## config.mk

```make
export PLATFORM = asap7
export DESIGN_NAME = fpga_cfg_loader
export DESIGN_NICKNAME = d
export VERILOG_FILES = /design/src/rtl/fpga_cfg_loader.sv
export SDC_FILE = /design/constraint.sdc
export NUM_CORES = 1
export LEC_CHECK = 0
export ABC_CLOCK_PERIOD_IN_PS = 460
export BUFFER_PORTS_ARGS = -buffer_cell BUFx2_ASAP7_75t_R
export CELL_PAD_IN_SITES_DETAIL_PLACEMENT = 1
export CELL_PAD_IN_SITES_GLOBAL_PLACEMENT = 2
export CORE_ASPECT_RATIO = 1.75
export CORE_MARGIN = 1
export CORE_UTILIZATION = 40
export CORNER = BC
export DETAILED_ROUTE_END_ITERATION = 10
export PLACE_DENSITY = 0.83
export SETUP_SLACK_MARGIN = 50.0
export SLEW_MARGIN = 0
export SYNTH_ARGS = -nofsm -noshare
export SYNTH_HDL_FRONTEND = slang
export SYNTH_SLANG_ARGS = --single-unit
export TNS_END_PERCENT = 50
```

## constraint.sdc

```tcl
# times in ps, capacitances in fF
create_clock -name cclk -period 460 [get_ports cclk]
set_clock_uncertainty 5 [all_clocks]
set_input_delay 23 -clock cclk [delete_from_list [all_inputs] [get_ports cclk]]
set_output_delay 23 -clock cclk [all_outputs]
set_load 2 [all_outputs]
```

## src/rtl/fpga_cfg_loader.sv

```systemverilog
// Configuration-load controller: takes host words over a valid/ready stream, shifts them
// LSB-first into one column chain at a time, then pulses the set strobe on every column.
module fpga_cfg_loader #(
    parameter int unsigned NUM_COLS     = 2,
    parameter int unsigned BITS_PER_COL = 40,
    parameter int unsigned WORD_W       = 16
) (
    input  logic                cclk,
    input  logic                rst_n,
    input  logic                start,
    input  logic                mode_soft,
    input  logic                abort,
    input  logic [WORD_W-1:0]   in_data,
    input  logic                in_valid,
    output logic                in_ready,
    output logic [NUM_COLS-1:0] shift_enable,
    output logic [NUM_COLS-1:0] shift_in_hard,
    output logic [NUM_COLS-1:0] shift_in_soft,
    output logic [NUM_COLS-1:0] set_hard,
    output logic [NUM_COLS-1:0] set_soft,
    output logic                busy,
    output logic                done
);

    localparam int unsigned LenMax = (WORD_W > BITS_PER_COL) ? WORD_W : BITS_PER_COL;
    localparam int unsigned LenW   = $clog2(LenMax + 1);
    localparam int unsigned FcW    = $clog2(NUM_COLS + 1);
    localparam int unsigned ColW   = (NUM_COLS > 1) ? $clog2(NUM_COLS) : 1;

    localparam logic [LenW-1:0] WordLen = LenW'(WORD_W);
    localparam logic [LenW-1:0] ColLen  = LenW'(BITS_PER_COL);
    localparam logic [FcW-1:0]  AllCols = FcW'(NUM_COLS);

    typedef enum logic [1:0] {
        StIdle,
        StLoad,
        StCommit,
        StDone
    } state_e;

    state_e            state_q, state_d;
    logic [WORD_W-1:0] data_buf_q, data_buf_d;
    logic [LenW-1:0]   cnt_q, cnt_d;
    logic [LenW-1:0]   fill_left_q, fill_left_d;
    logic [FcW-1:0]    fill_col_q, fill_col_d;
    logic [ColW-1:0]   shift_col_q, shift_col_d;
    logic              mode_q, mode_d;
    logic [LenW-1:0]   load_len;
    logic              accept;

    // Shifter can take a word when empty or on its last bit; abort blocks acceptance.
    assign in_ready = (state_q == StLoad) && !abort && (cnt_q <= LenW'(1))
                      && (fill_col_q < AllCols);
    assign accept   = in_valid && in_ready;
    // The last word of a column only carries the bits still owed to that column.
    assign load_len = (fill_left_q > WordLen) ? WordLen : fill_left_q;

    // Next-state: FSM sequencing, word fill bookkeeping and the serial shifter.
    always_comb begin
        state_d     = state_q;
        data_buf_d  = data_buf_q;
        cnt_d       = cnt_q;
        fill_left_d = fill_left_q;
        fill_col_d  = fill_col_q;
        shift_col_d = shift_col_q;
        mode_d      = mode_q;

        if (cnt_q != '0) begin
            data_buf_d = data_buf_q >> 1;
            cnt_d      = cnt_q - LenW'(1);
        end

        if (abort) begin
            state_d = StIdle;
            cnt_d   = '0;
        end else begin
            unique case (state_q)
                StIdle: begin
                    if (start) begin
                        state_d     = StLoad;
                        mode_d      = mode_soft;
                        fill_col_d  = '0;
                        fill_left_d = ColLen;
                    end
                end
                StLoad: begin
                    if (accept) begin
                        // Reload overrides the shift above, giving gapless words at cnt==1.
                        data_buf_d  = in_data;
                        cnt_d       = load_len;
                        shift_col_d = fill_col_q[ColW-1:0];
                        if (fill_left_q == load_len) begin
                            fill_col_d  = fill_col_q + FcW'(1);
                            fill_left_d = ColLen;
                        end else begin
                            fill_left_d = fill_left_q - load_len;
                        end
                    end else if ((fill_col_q == AllCols) && (cnt_q == '0)) begin
                        state_d = StCommit;
                    end
                end
                StCommit: state_d = StDone;
                StDone:   state_d = StIdle;
                default:  state_d = StIdle;
            endcase
        end
    end

    // Chain and commit outputs decode registered state only.
    always_comb begin
        shift_enable  = '0;
        shift_in_hard = '0;
        shift_in_soft = '0;
        set_hard      = '0;
        set_soft      = '0;
        if (cnt_q != '0) begin
            shift_enable[shift_col_q] = 1'b1;
            if (mode_q) begin
                shift_in_soft[shift_col_q] = data_buf_q[0];
            end else begin
                shift_in_hard[shift_col_q] = data_buf_q[0];
            end
        end
        if (state_q == StCommit) begin
            if (mode_q) begin
                set_soft = '1;
            end else begin
                set_hard = '1;
            end
        end
    end

    assign busy = (state_q == StLoad) || (state_q == StCommit);
    assign done = (state_q == StDone);

    // State registers with asynchronous active-low reset.
    always_ff @(posedge cclk or negedge rst_n) begin
        if (!rst_n) begin
            state_q     <= StIdle;
            data_buf_q  <= '0;
            cnt_q       <= '0;
            fill_left_q <= '0;
            fill_col_q  <= '0;
            shift_col_q <= '0;
            mode_q      <= 1'b0;
        end else begin
            state_q     <= state_d;
            data_buf_q  <= data_buf_d;
            cnt_q       <= cnt_d;
            fill_left_q <= fill_left_d;
            fill_col_q  <= fill_col_d;
            shift_col_q <= shift_col_d;
            mode_q      <= mode_d;
        end
    end

endmodule

```

==> results by group, run 1 <==
Global routing
  • Global-route wire length before repair: 941 um
  • Total GRT Usage: 0.07113
  • Gr ovfl total: 0
  • Maximum number of pins on one net before global-route repair: 35
  • Vias in the first global route: 2005

Critical path
  • Reg2Reg Depth: 6
  • Reg2reg start: cnt_q[1]
  • Critical Path RT: 432 ps
  • Crit. End Element: primary output
  • Crit path kind: reg -> out
  • Crit path DAT: 280 ps
  • FF-to-FF setup slack: 212 ps
  • CP max FO: 17
  • CP Launch Type: flop
  • RR Endpoint: data_buf_q[2]

Clocking
  • H-tree depth: 2
  • CTS tree: built
  • Post-CTS sizing: 0
  • Clock root cell: BUFx4
  • Clk Latency, worst-skew pair: 41 ps
  • Clock sinks: 34
  • Reg clk slew, reported paths: 16 ps
  • CTS max path bufs: 2
  • Total CTS buffers: 5

Route
  • Via density: 5.592
  • Routed vias: 2013
  • Post-route antenna net violation count: 0
  • Drc violations: 0
  • Routed WL: 572 um
  • DR iter-0 viols: 41
  • 1st-pass router iterations: 2
  • DR WL/cell: 1.589 um

Synthesis
  • Sequential area share after synthesis: 0.4750
  • Syn avg cell area: 0.1399 um^2
  • Syn. warnings: 1
  • FF+latch count, synth: 34
  • Synth cell types: 27
  • Top FF cell, synth: DFFASRHQNx1
  • Cell count after synthesis: 194
  • Mapped Area: 27.13 um^2
  • Ys async rst share: 1.000

Floorplanning
  • Rows: 40
  • Initial Util: 0.4081
  • Num ports: 35
  • Die width: 8.225 um
  • Die Ht: 12.89 um
  • Core area: 66.48 um^2
  • Die area: 106.1 um^2

Final layout
  • ANT cells: 0
  • Layout cell share with drive strength beyond 1: 0.4214
  • Post-layout nets: 302
  • Finished Cell Area: 34.77 um^2
  • Layout area overhead: 28.16%
  • Final Util: 0.5230

STA
  • Final period util: 0.6688
  • Max_slew headroom: 0.6283
  • Clock period minus worst slack: 307.7 ps
  • Setup Viol. Count Final: 0
  • Fmax: 3250 MHz
  • Unrepaired setup endpoints after global routing: false
  • Total negative setup slack: 0 ps
  • Slew @ Worst Pin: 118.9 ps
  • Worst setup margin: 152.4 ps
  • Count of pins over their slew limit: 0
  • Final hold violation count: 0
  • WHS: 1.498 ps

Status
  • Outcome: finished, final reports clean

Placement
  • DP HPWL: 406.1 um
  • Area after DPL: 32.59 um^2
  • Global placer's final weighted congestion: 0.5305
  • IO Port Bufs: 34
  • DP Worst Slack: 199.1 ps

Power
  • Pleak: 16.17 nW
  • Internal Pwr Total: 330.2 uW
  • Flop pwr share: 0.368
  • Net switching power: 183.4 uW
  • Max IR drop VDD: 2198 uV
  • Share of power burned in combinational logic: 0.501
  • Power share of the clock group: 0.130
  • Power per cell area: 14770 mW/mm^2
  • Sw Ratio: 0.3572

Hold path
  • Hold Crit Class: in -> reg
  • Worst hold start: in_data[15]
  • Hold depth: 3
  • WHS Endpoint: data_buf_q[15]

Flow run
  • Max-Cap Viols: 0
metrics by stage:
step / total power [mW] / std cells
floorplan: 0.4145 / 227
global placement: 0.4443 / 332
detailed placement: 0.4452 / 332
CTS: 0.5166 / 359
global route: 0.5351 / 360
finish: 0.5136 / 360
final cells by class:
cell class	instances	area (um^2)
multi-input combinational	117	11.91
clock buffer	7	0.6561
timing repair buffer	56	4.097
sequential	34	12.89
fill	499	31.71
tap	80	2.333
tie	34	1.487
inverter	32	1.400
routing by layer:
layer  global-route usage  part of all wire  wire, um
M7                      0                 0         0
M6                      0                 0         0
M5                0.02889             0.045        26
M4                0.01961             0.045        26
M3                 0.1636              0.57       325
M2                 0.1328              0.34       194
flip-flops by register name, summed over array words and instances (netlist names):
name	count
fill_left_q	6
state_q	2
mode_q	1
cnt_q	6
data_buf_q	16
fill_col_q	2
shift_col_q	1
Yosys cell counts, types with 2 or more instances:
| cell type | instances | area [um^2] |
|---|---|---|
| NAND2x1 | 20 | 1.750 |
| OR3x1 | 4 | 0.3499 |
| BUFx6f | 2 | 0.2916 |
| AND3x1 | 9 | 0.7873 |
| NOR2x1 | 6 | 0.5249 |
| AND2x2 | 8 | 0.6998 |
| INVx1 | 32 | 1.400 |
| OA21x2 | 8 | 0.8165 |
| DFFASRHQNx1 | 34 | 12.89 |
| AO21x2 | 16 | 1.633 |
| AND4x1 | 5 | 0.5103 |
| OA211x2 | 17 | 1.983 |
| AO21x1 | 8 | 0.6998 |
| AND5x1 | 2 | 0.2333 |
| AOI21x1 | 3 | 0.3499 |
| OAI21x1 | 3 | 0.3499 |
| BUFx2 | 7 | 0.5103 |
power by group through the flow:
stage | Combinational, mW | Sequential [mW] | Clock, mW
after global routing | 0.271 | 0.192 | 0.0716
after global placement | 0.253 | 0.192 | 0
after CTS | 0.258 | 0.189 | 0.0688
after floorplan | 0.229 | 0.185 | 0
after detailed placement | 0.253 | 0.192 | 0
final | 0.258 | 0.189 | 0.0670
cell families after synthesis:
kind of cell / share of synthesized area
xor+xnor: 0.005911
buf+inv: 0.08436
compound gates: 0.2203
simple gates: 0.2128
flops: 0.4750
other cells: 0.001612
worst max-delay path by stage:
stage               startpoint          endpoint  slack (ps)  depth (start not counted)
floorplan             cnt_q[5]     fill_col_q[0]         257                          5
global placement      cnt_q[1]  shift_in_hard[0]         201                          6
detailed placement    cnt_q[1]  shift_in_soft[0]         199                          6
CTS                   cnt_q[1]  shift_in_soft[0]         152                          6
global route          cnt_q[1]  shift_in_hard[0]         140                          6
finish                cnt_q[1]  shift_in_soft[0]         152                          6
critical path, stage by stage, from the launching register on:
cell and delay, ps:
DFFASRHQNx1 60, AND5x1 32, NAND2x1 49, BUFx3 36
AND2x2 23, AND3x1 18, BUFx2 15
cells in the final DEF (no fill, tap or decap), types with 6 or more instances in the layout:
cell type	synthesis	final
BUFx2	7	57
DFFASRHQNx1	34	34
TIEHIx1	1	34
INVx1	32	32
NAND2x1	20	20
OA211x2	17	17
AO21x2	16	16
AND3x1	9	9
AND2x2	8	8
OA21x2	8	8
AO21x1	8	8
NOR2x1	6	6
what timing repair did:
action                    4_1_cts  5_1_grt
setup buffers                   0        0
hold endpoints to repair       46        1
hold buffers                   20        1
No activity file was read; power rests on OpenSTA's default activity.
==> run 2, diff against run 1 <==
--- a/config.mk
+++ b/config.mk
@@ -5,16 +5,17 @@
 export SDC_FILE = /design/constraint.sdc
 export NUM_CORES = 1
 export LEC_CHECK = 0
-export ABC_CLOCK_PERIOD_IN_PS = 460
+export ABC_AREA = 1
+export ABC_CLOCK_PERIOD_IN_PS = 298
 export BUFFER_PORTS_ARGS = -buffer_cell BUFx2_ASAP7_75t_R
 export CELL_PAD_IN_SITES_DETAIL_PLACEMENT = 1
 export CELL_PAD_IN_SITES_GLOBAL_PLACEMENT = 2
 export CORE_ASPECT_RATIO = 1.75
 export CORE_MARGIN = 1
-export CORE_UTILIZATION = 40
+export CORE_UTILIZATION = 38
 export CORNER = BC
 export DETAILED_ROUTE_END_ITERATION = 10
-export PLACE_DENSITY = 0.83
+export PLACE_DENSITY = 0.78
 export SETUP_SLACK_MARGIN = 50.0
 export SLEW_MARGIN = 0
 export SYNTH_ARGS = -nofsm -noshare
==> constraint.sdc (replaced) <==
# times in ps, capacitances in fF
create_clock -name cclk -period 298 [get_ports cclk]
set_clock_uncertainty 5 [all_clocks]
set_input_delay 14.9 -clock cclk [delete_from_list [all_inputs] [get_ports cclk]]
set_output_delay 14.9 -clock cclk [all_outputs]
set_load 2 [all_outputs]
==> results by group, run 2 <==
Route
  • M4 wire len: 26 um (unchanged)
  • DR iter-0 viols: 13 (-68%)
  • Routed WL: 623 um (+8.9%)
  • Routed length on M3: 361 um (+11%)
  • Drc violations: 0 (unchanged)
  • Via density: 5.318 (-4.9%)
  • Post-route antenna net violation count: 0 (unchanged)
  • DR WL/cell: 1.466 um (-7.7%)
  • Routed vias: 2260 (+12%)
  • 1st-pass router iterations: 2 (unchanged)
  • M2 WL: 202 um (+4.1%)

Global routing
  • M4 Resource Use GR: 0.01650 (-0.003104)
  • Top Usage Layer GRT: M3
  • Total GRT Usage: 0.06704 (-0.004090)
  • Maximum number of pins on one net before global-route repair: 34 (-2.9%)
  • GR M3 Demand/Resource: 0.1579 (-0.005736)
  • GR Util M2: 0.1164 (-0.01647)
  • Gr ovfl total: 0 (unchanged)
  • Global-route wire length before repair: 1030 um (+9.5%)
  • Vias in the first global route: 2323 (+16%)

Floorplanning
  • Die area: 123.8 um^2 (+17%)
  • Die width: 8.852 um (+7.6%)
  • Rows: 44 (+10%)
  • Initial Util: 0.3864 (-0.02175)
  • Num ports: 35 (unchanged)
  • Core area: 80.83 um^2 (+22%)
  • Die Ht: 13.99 um (+8.5%)

Placement
  • DP Worst Slack: 62.31 ps (-136.8 ps)
  • Global placer's final weighted congestion: 0.5278 (-0.51%)
  • DP HPWL: 458.9 um (+13%)
  • IO Port Bufs: 34 (unchanged)

STA
  • Final period util: 0.8214
  • Unrepaired setup endpoints after global routing: true
  • Final hold violation count: 0 (unchanged)
  • Worst setup margin: 53.22 ps (-99.13 ps)
  • Count of pins over their slew limit: 0 (unchanged)
  • Setup Viol. Count Final: 0 (unchanged)
  • Clock period minus worst slack: 244.8 ps
  • Total negative setup slack: 0 ps (unchanged)
  • Max_slew headroom: 0.6571 (+0.02876)
  • Fmax: 4085 MHz
  • Slew @ Worst Pin: 109.7 ps (-9.202 ps)

Power
  • Power per cell area: 27200 mW/mm^2 (+84%)
  • Power share of the clock group: 0.093 (-0.037)
  • Max IR drop VDD: 6100 uV (+180%)
  • Net switching power: 510.9 uW (+180%)
  • Flop pwr share: 0.280 (-0.088)
  • Internal Pwr Total: 609.0 uW (+84%)
  • Pleak: 20.78 nW (+29%)
  • Total power: 1.120 mW (+120%)
  • Sw Ratio: 0.4562 (+0.09903)
  • Share of power burned in combinational logic: 0.627 (+0.126)

Synthesis
  • Sequential area share after synthesis: 0.4127 (-0.06232)
  • Post-synth top area share: 0.4127 (-0.06232)
  • Syn. warnings: 1 (unchanged)
  • Ys async rst share: 1.000 (unchanged)
  • Simple-Gate Fraction of Synth Area: 0.3235 (+0.1107)
  • Largest family of logic cells by synthesized area: simple AND/OR/NAND/NOR gates
  • Syn avg cell area: 0.1400 um^2 (+0.13%)
  • Largest area contributor in the netlist: DFFASRHQNx1
  • FF+latch count, synth: 34 (unchanged)
  • Most common cell in the netlist: DFFASRHQNx1
  • Top FF cell, synth: DFFASRHQNx1
  • Commonest cells post-synth: DFFASRHQNx1, NAND2x1, AND3x1, OAI21x1, NOR2x1
  • Cell count after synthesis: 223 (+15%)
  • Synth area leaders: DFFASRHQNx1, NAND2x1, OAI21x1
  • Adder-Cell Fraction of Synth Area: 0 (unchanged)
  • Compound-Gate Fraction of Synth Area: 0.1867 (-0.03357)
  • Mapped Area: 31.23 um^2 (+15%)
  • Xor/xnor share of the synthesized area: 0.005135 (-0.0007754)
  • Synth cell types: 27 (unchanged)

Final layout
  • Most common cell after layout, fill and taps aside: BUFx2
  • ANT cells: 0 (unchanged)
  • Footprint of the multi-input gates: 16.15 um^2 (+36%)
  • Layout area overhead: 31.84%
  • Top flop regs: data_buf_q: 16 flops, cnt_q: 6 flops, fill_left_q: 6 flops
  • Post-layout nets: 359 (+19%)
  • Layout cell share with drive strength beyond 1: 0.3650 (-0.05644)
  • Max reg flops: 16 (unchanged)
  • Filler instances: 611 (+22%)
  • Reg with most FFs: data_buf_q
  • Sequential Area: 12.89 um^2 (unchanged)
  • Most frequent cells in the layout: BUFx2, DFFASRHQNx1, TIEHIx1

Critical path
  • Slowest stage delay, CP: 53 ps (-6 ps)
  • Reg2Reg Depth: 10 (+4)
  • Critical Path RT: 331 ps (-101 ps)
  • Critical Path Slowest Stage Cell: DFFASRHQNx1
  • CP max FO: 20 (+3)
  • CP Launch Type: flop
  • Critical-path cell list: NAND2x2 -> NOR2x2 -> BUFx3 -> NAND3x2 -> NOR2x2 -> BUFx6f -> AOI21x1 -> BUFx2 -> NAND2x1 -> BUFx2
  • Crit path DAT: 278 ps (-2 ps)
  • Crit path kind: reg -> reg
  • FF-to-FF setup slack: 53 ps (-159 ps)
  • Crit. End Element: flop
  • RR Endpoint: data_buf_q[14]
  • Reg2reg start: cnt_q[4]

Hold path
  • Hold Crit Class: in -> reg
  • Worst hold start: in_valid
  • WHS Endpoint: fill_left_q[4]
  • Hold depth: 3 (unchanged)

Clocking
  • Reg clk slew, reported paths: 15 ps (about the same)
  • CTS tree: built
  • CTS max path bufs: 2 (unchanged)
  • Clock sinks: 34 (unchanged)
  • Clk Latency, worst-skew pair: 41 ps (about the same)
  • Clock root cell: BUFx4
  • H-tree depth: 2 (unchanged)
  • Total CTS buffers: 5 (unchanged)

Status
  • Outcome: finished, final reports clean

Flow run
  • Max-Cap Viols: 0 (unchanged)
## run 2: changes by cell type after synthesis, sizes merged, moves of 6 or more
cell / change
AND3: +15
AO21: -7
AOI21: +9
INV: -11
NAND2: +18
NOR2: +17
OA211: -17
OAI21: +17
OR3: -6
## run 2: stage by stage
step	hold slack [ps]	util	cells	cell area, um^2
2_1_floorplan	-7.004	-	256	32.67
6_report	3.031	0.5094	425	41.17
5_1_grt	2.821	0.5094	425	41.17
4_1_cts	2.285	0.5087	425	41.12
3_5_place_dp	24.48	0.4547	368	36.76
3_3_place_gp	24.00	0.4547	368	36.76
## run 2: worst max-delay path, delay by kind of cell (launching register included)
| family | cells | cell delay [ps] |
|---|---|---|
| buf+inv | 4 | 80 |
| simple gates | 5 | 84 |
| compound gates | 1 | 12 |
| flops | 1 | 53 |
## run 2: power groups by stage
stage                     sequential (mW)  clock (mW)  combinational (mW)
final                               0.314       0.104               0.702
after global routing                0.319       0.113               0.736
after CTS                           0.314       0.107               0.706
after detailed placement            0.317           0               0.659
after global placement              0.317           0               0.657
after floorplan                     0.300           0               0.601
## run 2: area by class of cell
cell class	instances	share of cell area
sequential	34	0.3130
tie	34	0.03612
tap	88	0.06232
timing repair buffer	86	0.1558
clock buffer	7	0.01593
inverter	21	0.02443
multi-input combinational	155	0.3924
## run 2: timing repair
item,in CTS,in global routing
hold buffers,46,0
setup buffers,4,0
gates cloned,0,0
hold endpoints to repair,56,0
setup endpoints to repair,2,4
gates resized for setup,0,1
pin swaps,1,0
## run 2: cells by family after synthesis
| kind of cell | Yosys count |
|---|---|
| other | 1 |
| AND/OR/NAND/NOR | 99 |
| flip-flops | 34 |
| XOR/XNOR | 1 |
| AO/OA/AOI/OAI | 55 |
| buffers and inverters | 33 |
## run 2: worst max-delay path by stage
stage	cells after the start	slack [ps]	to	from
6_report	10	53	data_buf_q[14]	cnt_q[4]
5_1_grt	10	45	data_buf_q[13]	cnt_q[4]
4_1_cts	6	51	shift_in_hard[1]	cnt_q[0]
3_5_place_dp	7	62	shift_col_q	cnt_q[2]
3_3_place_gp	7	64	shift_col_q	cnt_q[2]
2_1_floorplan	7	115	fill_left_q[5]	state_q[1]
## run 2: metal layers
layer,part of all wire,vias to the layer above
M6,0,0
M2,0.32,1236
M5,0.051,0
M7,0,-
M4,0.042,30
M1,-,913
M3,0.58,81
==> run 3, diff against run 2 <==
--- a/config.mk
+++ b/config.mk
@@ -6,7 +6,7 @@
 export NUM_CORES = 1
 export LEC_CHECK = 0
 export ABC_AREA = 1
-export ABC_CLOCK_PERIOD_IN_PS = 298
+export ABC_CLOCK_PERIOD_IN_PS = 240
 export BUFFER_PORTS_ARGS = -buffer_cell BUFx2_ASAP7_75t_R
 export CELL_PAD_IN_SITES_DETAIL_PLACEMENT = 1
 export CELL_PAD_IN_SITES_GLOBAL_PLACEMENT = 2
==> constraint.sdc (replaced) <==
# times in ps, capacitances in fF
create_clock -name cclk -period 240 [get_ports cclk]
set_clock_uncertainty 5 [all_clocks]
set_input_delay 12 -clock cclk [delete_from_list [all_inputs] [get_ports cclk]]
set_output_delay 12 -clock cclk [all_outputs]
set_load 2 [all_outputs]
==> results by group, run 3 (synthesis results as in run 2) <==
STA
  • Unrepaired setup endpoints after global routing: true
  • Fmax: 4616 MHz
  • Clock period minus worst slack: 216.6 ps
  • Final hold violation count: 0 (unchanged)
  • Slew @ Worst Pin: 82.78 ps (-26.95 ps)
  • Count of pins over their slew limit: 0 (unchanged)
  • Final period util: 0.9026
  • Max_slew headroom: 0.7413 (+0.08423)
  • Setup Viol. Count Final: 0 (unchanged)
  • Total negative setup slack: 0 ps (unchanged)
  • Worst setup margin: 23.37 ps (-29.85 ps)
  • WHS: 1.565 ps (-1.466 ps)

Route
  • Post-route antenna net violation count: 0 (unchanged)
  • Routed vias: 2338 (+3.5%)
  • Routed WL: 678 um (+8.8%)
  • 1st-pass router iterations: 3 (+1)
  • Via density: 5.350 (+0.61%)
  • DR iter-0 viols: 30 (+17)
  • Drc violations: 0 (unchanged)
  • DR WL/cell: 1.551 um (+5.8%)

Floorplanning
  • Initial Util: 0.3864 (unchanged)
  • Die width: 8.852 um (unchanged)
  • Die area: 123.8 um^2 (unchanged)
  • Die Ht: 13.99 um (unchanged)
  • Rows: 44 (unchanged)
  • Core area: 80.83 um^2 (unchanged)
  • Num ports: 35 (unchanged)

Clocking
  • Clk Latency, worst-skew pair: 41 ps (about the same)
  • Reg clk slew, reported paths: 16 ps (about the same)
  • H-tree depth: 2 (unchanged)
  • Clock sinks: 34 (unchanged)
  • CTS max path bufs: 2 (unchanged)
  • Total CTS buffers: 5 (unchanged)
  • CTS tree: built
  • Clock root cell: BUFx4

Final layout
  • Layout area overhead: 40.66%
  • Reg with most FFs: data_buf_q
  • Most common cell after layout, fill and taps aside: BUFx2
  • Post-layout nets: 371 (+3.3%)
  • Max reg flops: 16 (unchanged)
  • Top flop regs: data_buf_q: 16 flops, cnt_q: 6 flops, fill_left_q: 6 flops
  • Final Util: 0.5435 (+0.03409)
  • Layout cell share with drive strength beyond 1: 0.4298 (+0.06481)
  • ANT cells: 0 (unchanged)
  • Most frequent cells in the layout: BUFx2, DFFASRHQNx1, TIEHIx1

Placement
  • IO Port Bufs: 34 (unchanged)
  • DP HPWL: 473.4 um (+3.2%)
  • DP Worst Slack: 37.42 ps (-24.89 ps)
  • Global placer's final weighted congestion: 0.5230 (-0.91%)

Critical path
  • Crit path kind: reg -> out
  • Critical Path RT: 223 ps (-108 ps)
  • RR Endpoint: shift_col_q
  • Reg2Reg Depth: 9 (-1)
  • Crit. End Element: primary output
  • CP max FO: 3 (-85%)
  • CP Launch Type: flop
  • Reg2reg start: cnt_q[4]
  • FF-to-FF setup slack: 33 ps (-20 ps)
  • Crit path DAT: 200 ps (-79 ps)

Flow run
  • Max-Cap Viols: 0 (unchanged)

Global routing
  • Total GRT Usage: 0.07148 (+0.004447)
  • Global-route wire length before repair: 1096 um (+6.4%)
  • Vias in the first global route: 2437 (+4.9%)
  • Gr ovfl total: 0 (unchanged)
  • Maximum number of pins on one net before global-route repair: 25 (-26%)

Hold path
  • Hold Crit Class: in -> reg
  • WHS Endpoint: data_buf_q[11]
  • Worst hold start: in_data[11]
  • Hold depth: 5 (+2)

Power
  • Pleak: 24.19 nW (+16%)
  • Total power: 1.530 mW (+37%)
  • Max IR drop VDD: 7618 uV (+25%)
  • Power per cell area: 34820 mW/mm^2 (+28%)

Status
  • Outcome: finished, final reports clean
run 3: cell types whose count changed in the layout (fill, tap and decap cells not counted), moves of 2 or more:
cell,change
BUFx3,+10
BUFx2,-8
NAND2x1,-15
NAND2x2,+15
BUFx6f,+8
BUFx12,+2
run 3: per-stage QoR:
step,area (um^2),instances
global route,43.93,437
detailed placement,37.16,372
floorplan,32.67,256
global placement,37.16,372
finish,43.93,437
CTS,42.89,434
run 3: metal layers:
metal,routed length (um),GRT usage,part of all wire
M2,219,0.1246,0.32
M3,410,0.1728,0.60
M4,17,0.01516,0.025
M5,30,0.02828,0.044
M6,0,0,0
M7,0,0,0
run 3: report_power, final:
group	leakage [nW]	switching [mW]	internal (mW)	total, mW
Sequential	3.82	0.0680	0.308	0.376
Combinational	19.5	0.536	0.439	0.974
Clock	0.837	0.0732	0.106	0.179
Total	24.2	0.677	0.853	1.53
run 3: area by class of cell:
cell class	instances	area, um^2
Inverter	21	1.021
Tap cell	88	2.566
Fill cell	615	36.90
Tie cell	34	1.487
Sequential cell	34	12.89
Multi-Input combinational cell	155	16.97
Timing Repair Buffer	98	8.019
Clock buffer	7	0.9769
run 3: worst max-delay path, stage by stage, from the launching register on:
cell,delay (ps)
DFFASRHQNx1,54
NAND2x2,16
NOR2x2,13
NAND2x2,13
BUFx6f,14
AND2x4,14
AND3x1,17
BUFx2,15
run 3: repair_timing:
action,in CTS,in global routing
cloned,1,1
hold buffers,42,0
resized for setup,15,17
pin swaps,8,10
setup endpoints to repair,33,36
setup buffers,12,2
hold endpoints to repair,57,0
run 3: worst max path at each step:
| stage | cells past startpoint | from | slack [ps] | to |
|---|---|---|---|---|
| after floorplan | 7 | state_q[1] | 57 | fill_left_q[5] |
| after global placement | 8 | state_q[0] | 40 | fill_left_q[2] |
| after detailed placement | 8 | state_q[0] | 37 | fill_left_q[2] |
| after CTS | 7 | cnt_q[4] | 21 | shift_in_hard[0] |
| after global routing | 7 | cnt_q[3] | 16 | shift_in_hard[0] |
| final | 7 | cnt_q[4] | 23 | shift_in_hard[0] |
